`config.mk`:
```
export PLATFORM = asap7
export DESIGN_NAME = mem_port_arbiter
export DESIGN_NICKNAME = d
export VERILOG_FILES = /design/src/rtl/mem_port_arbiter.sv
export SDC_FILE = /design/constraint.sdc
export NUM_CORES = 1
export LEC_CHECK = 0
export BUFFER_PORTS_ARGS = -buffer_cell BUFx4_ASAP7_75t_R
export CAP_MARGIN = 0
export CORE_MARGIN = 1.2
export CORE_UTILIZATION = 43
export CORNER = WC
export DETAILED_ROUTE_END_ITERATION = 12
export MAX_ROUTING_LAYER = M5
export PLACE_DENSITY = 0.9
export SYNTH_ARGS = -nofsm -noshare
export SYNTH_HDL_FRONTEND = slang
export SYNTH_SLANG_ARGS = --single-unit
```
`constraint.sdc`:
```
# times in ps, capacitances in fF
create_clock -name clk -period 287 [get_ports clk]
set_input_delay 28.7 -clock clk [delete_from_list [all_inputs] [get_ports clk]]
set_output_delay 28.7 -clock clk [all_outputs]
set_load 0.5 [all_outputs]
```
`src/rtl/mem_port_arbiter.sv`:
```
// mem_port_arbiter: shares one fixed-latency word memory between instruction fetch and the
// load/store unit, with data priority, an IF starvation guard and flush of in-flight fetches.
module mem_port_arbiter #(
    parameter int ADDR_W     = 10,
    parameter int DATA_W     = 32,
    parameter int MEM_LAT    = 1,
    parameter int STARVE_MAX = 4
) (
    input  logic                               clk,
    input  logic                               rst_n,
    input  logic                               if_req,
    input  logic [ADDR_W-1:0]                  if_addr,
    input  logic                               if_flush,
    output logic                               if_gnt,
    output logic                               if_rvalid,
    output logic [DATA_W-1:0]                  if_rdata,
    input  logic                               d_req,
    input  logic                               d_we,
    input  logic [ADDR_W-1:0]                  d_addr,
    input  logic [DATA_W-1:0]                  d_wdata,
    output logic                               d_gnt,
    output logic                               d_rvalid,
    output logic [DATA_W-1:0]                  d_rdata,
    output logic                               mem_en,
    output logic                               mem_we,
    output logic [ADDR_W-1:0]                  mem_addr,
    output logic [DATA_W-1:0]                  mem_wdata,
    input  logic [DATA_W-1:0]                  mem_rdata,
    output logic [$clog2(STARVE_MAX+1)-1:0]    starve_cnt
);
    localparam int CW = $clog2(STARVE_MAX + 1);
    localparam logic [CW-1:0] CMAX = CW'(STARVE_MAX);

    logic               force_if;
    logic [MEM_LAT-1:0] tag_v;
    logic [MEM_LAT-1:0] tag_d;
    logic [MEM_LAT-1:0] live;
    logic               if_hit;
    logic               d_hit;

    always_comb begin
        force_if  = if_req && starve_cnt == CMAX;
        d_gnt     = d_req && !force_if;
        if_gnt    = if_req && !d_gnt;
        mem_en    = if_gnt || d_gnt;
        mem_we    = d_gnt && d_we;
        mem_addr  = d_gnt ? d_addr : (if_gnt ? if_addr : '0);
        mem_wdata = d_gnt ? d_wdata : '0;
        // a flush kills every IF-owned tag already in the pipe, tail included
        live      = tag_v & ~({MEM_LAT{if_flush}} & ~tag_d);
        if_hit    = live[MEM_LAT-1] && !tag_d[MEM_LAT-1];
        d_hit     = live[MEM_LAT-1] && tag_d[MEM_LAT-1];
    end

    always_ff @(posedge clk or negedge rst_n) begin
        if (!rst_n)
            starve_cnt <= '0;
        else if (if_gnt)
            starve_cnt <= '0;
        else if (if_req && starve_cnt != CMAX)
            starve_cnt <= starve_cnt + 1'b1;
    end

    always_ff @(posedge clk or negedge rst_n) begin
        if (!rst_n) begin
            tag_v     <= '0;
            tag_d     <= '0;
            if_rvalid <= 1'b0;
            d_rvalid  <= 1'b0;
            if_rdata  <= '0;
            d_rdata   <= '0;
        end else begin
            tag_v[0]  <= mem_en && !mem_we;
            tag_d[0]  <= d_gnt;
            for (int i = 1; i < MEM_LAT; i++) begin
                tag_v[i] <= live[i-1];
                tag_d[i] <= tag_d[i-1];
            end
            if_rvalid <= if_hit;
            d_rvalid  <= d_hit;
            if (if_hit)
                if_rdata <= mem_rdata;
            if (d_hit)
                d_rdata <= mem_rdata;
        end
    end
endmodule

```
; Word-level counts from Yosys, hierarchy flattened
; Index checks and enable logic that the tools add are counted.
[op_classes]
n_bitwise = 4
n_addsub = 1
muxes = 5
n_reduce_logical = 14
eq_ne = 2
[ops]
columns = operator, count
row1 = 32-bit 2-to-1 mux, 1
row2 = 10-bit 2-to-1 mux, 2
row3 = 1-bit logical AND, 8
row4 = 3-bit 2-to-1 mux, 2
row5 = 1-bit logical NOT, 4
row6 = 3-bit by 1-bit adder with 3-bit output (second input constant), 1
row7 = 3-bit equality test (second input constant), 1
row8 = 3-bit inequality test (second input constant), 1
row9 = 1-bit AND, 2
row10 = 1-bit inverter, 2
row11 = 2-bit nonzero test, 1
row12 = 1-bit logical OR, 1
[totals]
in_bits = 90
register_bits = 71
word_cells = 33
out_inout_bits = 115

; Longest topological paths before layout
; Gate-level depths: netlist of the first run.
[logic_depth]
word_depth = 8
ltp_mapped = 6

; Worst setup path before layout of the first run
; OpenSTA, ideal clock, no wires.
[synth_timing]
path_kind = register -> register
startpoint = register tag_v
endpoint = register if_rdata[12]
setup_ps = 33.9
path_slack_ps = -28.5
path_buffers = 2
stages_incl_launch_ff = 6
arrival_time_ps = 281.6
synth_period_minus_slack_ps = 315.5
path_cell_list = DFFASRHQNx1 -> INVx1 -> AND3x2 -> BUFx12f -> BUFx3 -> AO21x2
[synth_via]
elab_chain_len = 2
[synth_rtl]
columns = element, line
row1 = start: declaration, 35  ; logic [MEM_LAT-1:0] tag_v;
row2 = start signal: indexed assignment, 76  ; tag_v[i] <= live[i-1];
row3 = 1-bit AND, 50  ; live = tag_v & ~({MEM_LAT{if_flush}} & ~tag_d);
row4 = 1-bit logical AND, 51  ; if_hit = live[MEM_LAT-1] && !tag_d[MEM_LAT-1];
row5 = end signal: assignment, 82  ; if_rdata <= mem_rdata;
row6 = end: declaration, 16  ; output logic [DATA_W-1:0] if_rdata,
; No other way between the ends.
; A chain may end at the register's enable or synchronous reset.

; Worst setup path in the final report of the first run
[layout_timing]
startpoint = register starve_cnt[2]
endpoint = output mem_addr[0]
[layout_via]
elab_chain_len = 8
[layout_rtl]
columns = element, line
row1 = start: declaration, 29  ; output logic [$clog2(STARVE_MAX+1)-1:0] starve_cnt
row2 = start signal: assignment, 61  ; starve_cnt <= starve_cnt + 1'b1;
row3 = 3-bit equality test *, 42  ; force_if = if_req && starve_cnt == CMAX;
row4 = 1-bit logical AND *, 42
row5 = 1-bit logical NOT *, 43  ; d_gnt = d_req && !force_if;
row6 = 1-bit logical AND *, 43
row7 = 1-bit logical NOT, 44  ; if_gnt = if_req && !d_gnt;
row8 = 1-bit logical AND, 44
row9 = 10-bit 2-to-1 mux, 47  ; mem_addr = d_gnt ? d_addr : (if_gnt ? if_addr : '0);
row10 = 10-bit 2-to-1 mux *, 47
row11 = end: declaration, 26  ; output logic [ADDR_W-1:0] mem_addr,
; Mark *: on every way between the ends. The rest lies on a longest branch, timed or not.

==> results of run 1 <==
==> worst register-to-register path: stages, from the launching register on <==
cell	delay (ps)
DFFASRHQNx1	102
AND2x2	44
AO31x2	41
INVx4	31
BUFx12f	36
BUFx6f	25
BUFx6f	20
AND3x1	34
AO21x1	24
==> layout by cell type (no fill, tap or decap) <==
cell type       n
BUFx4         134
BUFx2         118
DFFASRHQNx1    71
TIEHIx1        71
INVx1          70
BUFx6f         55
NOR2x2         50
AO21x1         47
BUFx4f         40
AND2x4         31
AO21x2         29
BUFx12f        19
NOR2x1         14
AND3x1         12
BUFx3           8
AND2x2          4
INVx2           3
INVx4           3
INVx3           2
INVx6           2
AO31x2          1
AND3x4          1
OR2x2           1
AOI21x1         1
AO22x2          1
XOR2x2          1
AND4x1          1
AO32x1          1
OR3x1           1
OA21x2          1
CKINVDCx6p67    1
==> registers in the layout (all words and copies together) (netlist names) <==
name	cells
if_rvalid	1
tag_d	1
if_rdata	32
starve_cnt	3
tag_v	1
d_rdata	32
d_rvalid	1
==> logic make-up (layout without fill, tap and decap cells) <==
kind of cell / count (synthesis) / after routing / synth area share
AO/OA/AOI/OAI: 81 / 81 / 0.154
XOR/XNOR: 1 / 1 / 0.00317
buffers and inverters: 93 / 455 / 0.109
flip-flops: 71 / 71 / 0.532
other: 1 / 71 / 0.000864
AND/OR/NAND/NOR: 115 / 115 / 0.202
==> final timing paths <==
check,end,slack (ps),from,cells after the start
worst min register to register,d_rdata[2],108,d_rdata[2],2
worst min-delay path,d_rdata[5],2,mem_rdata[5],3
min in group asynchronous,if_rdata[23],16,rst_n,4
worst max register to register,starve_cnt[0],-96,starve_cnt[1],8
worst max-delay path,mem_addr[0],-159,starve_cnt[2],6
max in group asynchronous,if_rdata[8],173,rst_n,4
==> stage by stage <==
step            util  hold slack (ps)
2_1_floorplan      -            0.452
3_3_place_gp   0.688             57.6
3_5_place_dp   0.688             57.9
4_1_cts        0.801           0.0362
5_1_grt        0.880            -1.17
6_report       0.880             2.10
==> power groups by stage <==
stage / sequential (uW) / combinational, uW / clock [uW]
6_report: 267 / 376 / 152
5_1_grt: 268 / 389 / 158
4_1_cts: 270 / 301 / 149
3_5_place_dp: 272 / 252 / 0
3_3_place_gp: 271 / 248 / 0
2_1_floorplan: 269 / 122 / 0
==> area by class of cell <==
class	count	area (sq um)
clock buffers	9	0.919
clock inverters	7	0.904
fillers	354	13.7
inverters	74	3.32
multi-input cells	197	22.9
flip-flops and latches	71	26.9
well taps	78	2.27
tie cells	71	3.11
repair buffers	365	39.7
==> layer usage <==
| metal | part of all wire | vias up |
|---|---|---|
| M1 | - | 1879 |
| M2 | 0.27 | 2752 |
| M3 | 0.54 | 541 |
| M4 | 0.11 | 148 |
| M5 | 0.074 | 0 |
| M6 | 0 | 0 |
| M7 | 0 | - |
==> timing repair <==
item / in CTS / in global routing
cloned: 12 / 3
endpoints found under the setup margin: 119 / 180
setup buffers: 16 / 48
pin swaps: 33 / 20
endpoints found under the hold margin: 91 / 20
hold buffers: 42 / 18
gates resized for setup: 155 / 99
==> results.md, run 1 <==
- Worst Max-Slew Pin Slew: 196 ps
- Vias in the first global route: 4,917
- Cell Area, Placed: 78.2 sq um
- Synth top cells by count: DFFASRHQNx1, INVx1, NOR2x1, AO21x1, AND2x2
- Slowest stage cell, crit path: DFFASRHQNx1
- Finished Layout Cells: 872
- Sw Ratio: 0.330
- RSZ-0062 raised after global routing: yes
- Wire per inst: 2.32 microns
- Die Height: 13.3 microns
- Share of the synthesized area in the top cell type: 0.532
- First-pass GRT wire length: 2600 microns
- Initial DRC Count: 122
- WP buf/inv: 4
- H-tree depth: 3
- M4 WL post-DR: 232 microns
- Status: complete, but fails checks
- Vias: 5,320
- Final hold vios: 0
- CTS tree: done
- WP data arrival: 418 ps
- Site Rows: 39
- GR peak layer: M3
- Slew Limit Headroom: 0.386
- I/O Buffers: 204
- Clock tree sinks: 71
- GRT Resource Usage Total: 0.150
- Fmax: 2240 MHz
- Clock power frac: 0.191
- Placed insts: 717
- Die Width: 13.3 microns
- Layout area overhead: 97.6%
- Total grt overflow: 0
- YS warnings: 1
- M4 usage: 0.0403
- CP cell instances: INVx2 -> AO31x2 -> INVx4 -> BUFx12f -> AO21x2 -> BUFx6f
- Synth area leaders: DFFASRHQNx1, NOR2x1, AO21x1
- GR Util M2: 0.234
- Ys flop type: DFFASRHQNx1
- Worst Setup End Kind: output pin
- Netlist cell types: 26
- DR DRC count: 0
- N_diodes: 0
- DIE AREA: 176 sq um
- Root Buffer: BUFx4
- # IOs: 205
- Num CTS Buffers: 9
- Final WL: 2030 microns
- Clock buffer depth: 2
- GP Congestion: 0.636
- Setup TNS: -8265 ps
- CP Class: flop to output pin
- Violated checks: negative setup slack
- WP data required: 258 ps
- Vias per cell: 6.10
- Largest net degree at the start of global routing: 29
- CP Max Fanout: 15
- NumNets Final: 879
- M2 Wirelength: 557 microns
- Pre-CTS setup slack: -46.7 ps
- Post-route cell area: 100 sq um
- Clk_skew: 6.54 ps
- Post-Syn Area: 50.6 sq um
- Top delay family on crit path: buffers and inverters
- GR Util M3: 0.238
- Core footprint: 114 sq um
- CP peak stage delay: 111 ps
- Clock-pin slew on the worst setup and hold paths: 40 ps
- Logic pwr share: 0.473
- Synth Area per Inst: 0.140 sq um
- Cell taking the most area after synthesis: DFFASRHQNx1
- Hold Crit Class: primary input to flop
- Gate count of the mapped netlist: 362
- Fin crit period: 446 ps
- Sequential share of power: 0.336
- Worst Setup Slack, final: -159 ps
- Startpoint Class: flop
- Total power: 795 uW
- Later-pin clock latency in the skew report: 91 ps
- Register area share after synthesis: 0.532
- Power Density: 7950 mW/mm^2
- Antenna viol nets, final: 0
- Fraction of layout cells with a size suffix above 1: 0.636
- Internal Pwr Total: 532 uW
- Max-cap violations: 0
- Maximum vdd drop: 6.09 mV
- Max-slew violations: 0
- Final setup violating endpoints: 126
- DR WL M3: 1090 microns
- HPWL reported at the end of detailed placement: 1110 microns
- Initial Util: 0.445
- Synthesis-stage register bit count: 71
- Post-synth ARST share: 1.00
- Final cycle utilization of the critical path: 1.56
- Drt pass-1 iters: 4
- Switching pwr: 262 uW
- Leakage: 1.34 uW
Power figures use the tool's default switching activity.
==> inputs of run 2 (changes only) <==
Settings changed: PLACE_DENSITY 0.9 to 0.81.
==> run 2 against run 1 <==
  * The flow still finishes with violations (negative setup slack)
  * Clock skew is 0.32 ps lower
  * Total power down 0.82%
  * Critical endpoint is now mem_addr[7]
  * Sequential power is essentially flat
  * Utilization is 0.051 points lower
  * First-iteration DRC count is 21% lower
  * Largest power group unchanged
  * Critical path type unchanged
  * Hold slack better by 1.8 ps
  * Global-route usage down 1.6 points
  * Largest cell class unchanged
  * Setup slack better by 3.2 ps
==> results.md, run 2 (synthesis results as in run 1) <==
- Final WL: 1930 microns (was 2030 microns)
- Vias: 5,304 (was 5,320)
- Worst Setup Slack, final: -156 ps (was -159 ps)
- Initial DRC Count: 96 (was 122)
- WP data required: 258 ps (about the same)
- Most frequent cells in the layout: BUFx4, BUFx2, DFFASRHQNx1, TIEHIx1, INVx1 (unchanged)
- Final hold vios: 0 (unchanged)
- Total grt overflow: 0 (unchanged)
- Site Rows: 39 (unchanged)
- Commonest non-fill, non-tap cell in the layout: BUFx4 (unchanged)
- Worst Max-Slew Pin Slew: 238 ps (was 196 ps)
- GP Congestion: 0.649 (was 0.636)
- Startpoint Class: flop (unchanged)
- Clock-pin slew on the worst setup and hold paths: 38 ps (was 40 ps)
- Clk_skew: 6.21 ps (was 6.54 ps)
- N_diodes: 0 (unchanged)
- Pre-CTS setup slack: -47.5 ps (was -46.7 ps)
- NumNets Final: 892 (was 879)
- Drt pass-1 iters: 4 (unchanged)
- Vias in the first global route: 4,504 (was 4,917)
- WP data arrival: 415 ps (was 418 ps)
- Slew Limit Headroom: 0.258 (was 0.386)
- Layout area overhead: 97.5% (was 97.6%)
- Fraction of layout cells with a size suffix above 1: 0.623 (was 0.636)
- DIE AREA: 176 sq um (unchanged)
- Num CTS Buffers: 9 (unchanged)
- Core footprint: 114 sq um (unchanged)
- # IOs: 205 (unchanged)
- Wire per inst: 2.18 microns (was 2.32 microns)
- DR DRC count: 0 (unchanged)
- CP Class: flop to output pin (unchanged)
- Vias per cell: 5.99 (was 6.10)
- Final setup violating endpoints: 122 (was 126)
- HPWL reported at the end of detailed placement: 1130 microns (was 1110 microns)
- Max-slew violations: 0 (unchanged)
- Initial Util: 0.445 (unchanged)
- Clock buffer depth: 2 (unchanged)
- Root Buffer: BUFx4 (unchanged)
- Later-pin clock latency in the skew report: 91 ps (about the same)
- I/O Buffers: 204 (unchanged)
- Power Density: 7890 mW/mm^2 (was 7950 mW/mm^2)
- H-tree depth: 3 (unchanged)
- Final cycle utilization of the critical path: 1.54 (was 1.56)
- Worst Setup End Kind: output pin (unchanged)
- Leakage: 1.34 uW (about the same)
- RSZ-0062 raised after global routing: yes (unchanged)
- First-pass GRT wire length: 2330 microns (was 2600 microns)
- Max-cap violations: 0 (unchanged)
- CP Max Fanout: 6 (was 15)
- Die Width: 13.3 microns (unchanged)
- Antenna viol nets, final: 0 (unchanged)
- Total power: 789 uW (was 795 uW)
- Fmax: 2260 MHz (was 2240 MHz)
- Fin crit period: 443 ps (was 446 ps)
- Maximum vdd drop: 5.06 mV (was 6.09 mV)
- Status: complete, but fails checks (unchanged)
- Die Height: 13.3 microns (unchanged)
- Largest regs: d_rdata (32), if_rdata (32), starve_cnt (3) (unchanged)
- Largest net degree at the start of global routing: 35 (was 29)
- GRT Resource Usage Total: 0.134 (was 0.150)
- Hold Crit Class: primary input to flop (unchanged)
- Clock tree sinks: 71 (unchanged)
- CTS tree: done (unchanged)
- Violated checks: negative setup slack (unchanged)
==> run 2: cell types whose count changed in the layout (fill, tap and decap cells not counted), moves of 2 or more <==
| cell | before | now |
|---|---|---|
| NOR2x1 | 14 | 29 |
| BUFx4 | 134 | 145 |
| BUFx2 | 118 | 122 |
| NOR2x2 | 50 | 35 |
| BUFx4f | 40 | 27 |
| BUFx6f | 55 | 67 |
| INVx5 | 0 | 2 |
| BUFx3 | 8 | 11 |
| BUFx12f | 19 | 14 |
| AND2x2 | 4 | 1 |
| AND2x4 | 31 | 34 |
==> run 2: through the flow <==
stage                     hold WS [ps]  area, sq um  std cells  setup TNS (ps)  utilization
after global placement            65.0         78.8        722           -1498        0.693
after CTS                        0.103         86.5        789           -6616        0.760
final                             3.92          100        885           -8572        0.879
after detailed placement          65.7         78.8        722           -1760        0.693
after global routing             0.933          100        885           -9652        0.879
after floorplan                  0.452         55.6        432           -1207            -
==> run 2: cell type report <==
cell class | count | area [sq um]
repair buffers | 377 | 40.3
clock buffers | 10 | 1.09
tie cells | 71 | 3.11
flip-flops and latches | 71 | 26.9
well taps | 78 | 2.27
inverters | 74 | 3.37
clock inverters | 6 | 0.539
multi-input cells | 198 | 22.4
fillers | 369 | 13.7
==> run 2: repair_timing <==
item / in CTS / in global routing
endpoints found under the setup margin: 91 / 170
endpoints found under the hold margin: 98 / 24
gates cloned: 2 / 14
setup buffers: 10 / 61
pin swaps: 8 / 56
hold buffers: 40 / 22
gates resized for setup: 76 / 158
==> run 2: critical path, cell delays in order, from the launching register on <==
cell and delay (ps):
DFFASRHQNx1 98, AND2x2 43, AO31x2 45, BUFx6f 37, AND3x1 30, AO21x2 42
BUFx6f 26
==> run 2: worst paths after layout <==
path                            cells after the start             to           from  slack (ps)
min in group asynchronous                           4   if_rdata[28]          rst_n          14
worst max-delay path                                6    mem_addr[7]  starve_cnt[1]        -156
worst min register to register                      2     d_rdata[2]     d_rdata[2]         108
worst max register to register                      9  starve_cnt[2]  starve_cnt[1]        -105
worst min-delay path                                3    if_rdata[1]   mem_rdata[1]           4
max in group asynchronous                           4     d_rdata[7]          rst_n         156
==> run 2: power by group <==
group	leakage [uW]	switching, uW	total, uW	internal [uW]
Sequential	0.165	25.6	264	238
Clock	0.0270	89.5	152	62.4
Combinational	1.15	134	372	237
Total	1.34	249	789	538
==> run 2: per-layer routing <==
layer | wire length, microns | vias up | share of wire | global-route usage
M1 | - | 1907 | - | -
M2 | 579 | 2746 | 0.30 | 0.212
M3 | 984 | 504 | 0.51 | 0.196
M4 | 247 | 147 | 0.13 | 0.0473
M5 | 118 | 0 | 0.061 | 0.0518
M6 | 0 | 0 | 0 | -
M7 | 0 | - | 0 | -
==> inputs of run 3 (changes only) <==
Settings changed: BUFFER_PORTS_ARGS -buffer_cell BUFx4_ASAP7_75t_R to not set, CORE_UTILIZATION 43 to 57, DONT_BUFFER_PORTS set to 1, PLACE_DENSITY 0.81 to 0.78.
==> run 3 against run 2 <==
  * Global-route usage is 3.1 points higher
  * Highest routed layer unchanged
  * Total power is 20% lower
  * Utilization is 2.9 points higher
  * The run still ends with negative setup slack unresolved
  * Sequential power is 5% higher
==> results.md, run 3 (synthesis results as in run 1) <==
- Top delay family on crit path: flip-flops (unchanged)
- Final WL: 1630 microns (was 1930 microns)
- H-tree depth: 3 (unchanged)
- GRT Resource Usage Total: 0.165 (was 0.134)
- Num CTS Buffers: 9 (unchanged)
- Slew Limit Headroom: 0.533 (was 0.258)
- Final hold vios: 0 (unchanged)
- CTS tree: done (unchanged)
- HPWL reported at the end of detailed placement: 885 microns (was 1130 microns)
- Largest net degree at the start of global routing: 72 (was 35)
- Commonest non-fill, non-tap cell in the layout: BUFx2 (was BUFx4)
- Antenna viol nets, final: 0 (unchanged)
- R2r setup slk: -53 ps (was -105 ps)
- Leakage: 0.878 uW (was 1.34 uW)
- GP Congestion: 0.627 (was 0.649)
- Core footprint: 85.8 sq um (was 114 sq um)
- Power Density: 8130 mW/mm^2 (was 7890 mW/mm^2)
- Vias: 4,525 (was 5,304)
- Most frequent cells in the layout: BUFx2, DFFASRHQNx1, TIEHIx1, INVx1, NOR2x2 (was BUFx4, BUFx2, DFFASRHQNx1, TIEHIx1, INVx1)
- N_diodes: 0 (unchanged)
- CP cell instances: AND2x2 -> AO31x2 -> BUFx6f -> AND3x1 -> AO21x2 (was AND2x2 -> AO31x2 -> BUFx6f -> AND3x1 -> AO21x2 -> BUFx6f)
- RSZ-0062 raised after global routing: yes (unchanged)
- Fmax: 2370 MHz (was 2260 MHz)
- Status: complete, but fails checks (unchanged)
- DIE AREA: 140 sq um (was 176 sq um)
- Hold Crit Class: primary input to async pin (was primary input to flop)
- CP Max Fanout: 11 (was 6)
- Layout area overhead: 53.8% (was 97.5%)
- CP Class: flop to output pin (unchanged)
- Clk_skew: 9.46 ps (was 6.21 ps)
- Slowest stage cell, crit path: DFFASRHQNx1 (unchanged)
- CP peak stage delay: 109 ps (was 98 ps)
- Vias in the first global route: 4,222 (was 4,504)
- Hold Slack: 1.87 ps (was 3.92 ps)
- Total grt overflow: 0 (unchanged)
- Clock buffer depth: 2 (unchanged)
- I/O Buffers: 0 (was 204)
- Drt pass-1 iters: 2 (was 4)
- Worst Setup Slack, final: -135 ps (was -156 ps)
- Fraction of layout cells with a size suffix above 1: 0.535 (was 0.623)
- Die Height: 11.8 microns (was 13.3 microns)
- DR DRC count: 0 (unchanged)
- Reg2Reg Capture Point: starve_cnt[2] (unchanged)
- R2R Path Start: starve_cnt[1] (unchanged)
- Fin crit period: 422 ps (was 443 ps)
- Clock tree sinks: 71 (unchanged)
- Worst Setup End Kind: output pin (unchanged)
- Violated checks: negative setup slack (unchanged)
- Fillers: 257 (was 369)
- Total power: 633 uW (was 789 uW)
- WP buf/inv: 1 (was 2)
- NumNets Final: 705 (was 892)
- Initial DRC Count: 99 (was 96)
- Die Width: 11.8 microns (was 13.3 microns)
- Root Buffer: BUFx2 (was BUFx4)
- Reg2Reg Depth: 6 (was 9)
- Max-cap violations: 0 (unchanged)
- Finished Core Util: 0.908 (was 0.879)
- Final setup violating endpoints: 115 (was 122)
- Vias per cell: 6.58 (was 5.99)
- Largest regs: d_rdata (32), if_rdata (32), starve_cnt (3) (unchanged)
- Wire per inst: 2.37 microns (was 2.18 microns)
- Site Rows: 34 (was 39)
- Startpoint Class: flop (unchanged)
- WP data arrival: 394 ps (was 415 ps)
- WP data required: 258 ps (about the same)
- # IOs: 205 (unchanged)
- Initial Util: 0.590 (was 0.445)
- Worst Max-Slew Pin Slew: 150 ps (was 238 ps)
- Final cycle utilization of the critical path: 1.47 (was 1.54)
- Max-slew violations: 0 (unchanged)
- Maximum vdd drop: 3.33 mV (was 5.06 mV)
- Later-pin clock latency in the skew report: 98 ps (was 91 ps)
- Clock-pin slew on the worst setup and hold paths: 69 ps (was 38 ps)
- First-pass GRT wire length: 2220 microns (was 2330 microns)
-- run 3: worst min-delay path: stages --
cell   delay, ps
BUFx2         19
BUFx2         23
BUFx8         29
BUFx8         65
-- run 3: final cells by class --
cell class	instances	area, sq um	area share
Timing Repair Buffer	190	18.1	0.232
Clock buffer	9	0.656	0.00843
Multi-Input combinational cell	198	22.9	0.294
Tap cell	68	1.98	0.0255
Clock inverter	7	0.904	0.0116
Tie cell	71	3.11	0.0399
Inverter	74	3.35	0.0431
Sequential cell	71	26.9	0.346
-- run 3: where the power goes --
| part | internal [uW] | leakage [uW] | switching (uW) |
|---|---|---|---|
| combinational | 128 | 0.693 | 95.7 |
| clock | 37.9 | 0.0200 | 94.1 |
| sequential | 238 | 0.165 | 38.9 |
| total | 404 | 0.878 | 229 |
-- run 3: metrics by stage --
stage / worst slack [ps] / TNS, ps / cell area, sq um / instances
6_report: -135 / -7590 / 77.9 / 688
3_5_place_dp: -12.4 / -303 / 57.4 / 505
4_1_cts: -126 / -7388 / 73.6 / 657
2_1_floorplan: -19.6 / -1207 / 55.6 / 432
5_1_grt: -150 / -8812 / 77.9 / 688
3_3_place_gp: -4.49 / -50.2 / 57.4 / 505
-- run 3: how the worst max path moves through the flow --
| stage | from | endpoint | slack (ps) | depth (start not counted) |
|---|---|---|---|---|
| after global routing | starve_cnt[1] | mem_wdata[11] | -150 | 5 |
| after detailed placement | starve_cnt[1] | mem_wdata[2] | -12 | 5 |
| after global placement | starve_cnt[1] | mem_wdata[2] | -4 | 5 |
| after floorplan | tag_v | if_rdata[10] | -20 | 6 |
| final | starve_cnt[1] | mem_addr[0] | -135 | 5 |
| after CTS | starve_cnt[1] | mem_wdata[19] | -126 | 5 |
-- run 3: timing repair --
item,CTS,global route
hold endpoints to repair,140,31
setup buffers,14,14
hold buffers,110,23
endpoints found under the setup margin,113,125
pin swaps,27,8
gates cloned,13,1
-- run 3: metal layers --
| layer | up-vias | wire, microns | global-route usage |
|---|---|---|---|
| M1 | 1533 | - | - |
| M2 | 2270 | 440 | 0.255 |
| M3 | 565 | 778 | 0.250 |
| M4 | 157 | 260 | 0.0625 |
| M5 | 0 | 150 | 0.0559 |
| M6 | 0 | 0 | - |
| M7 | - | 0 | - |
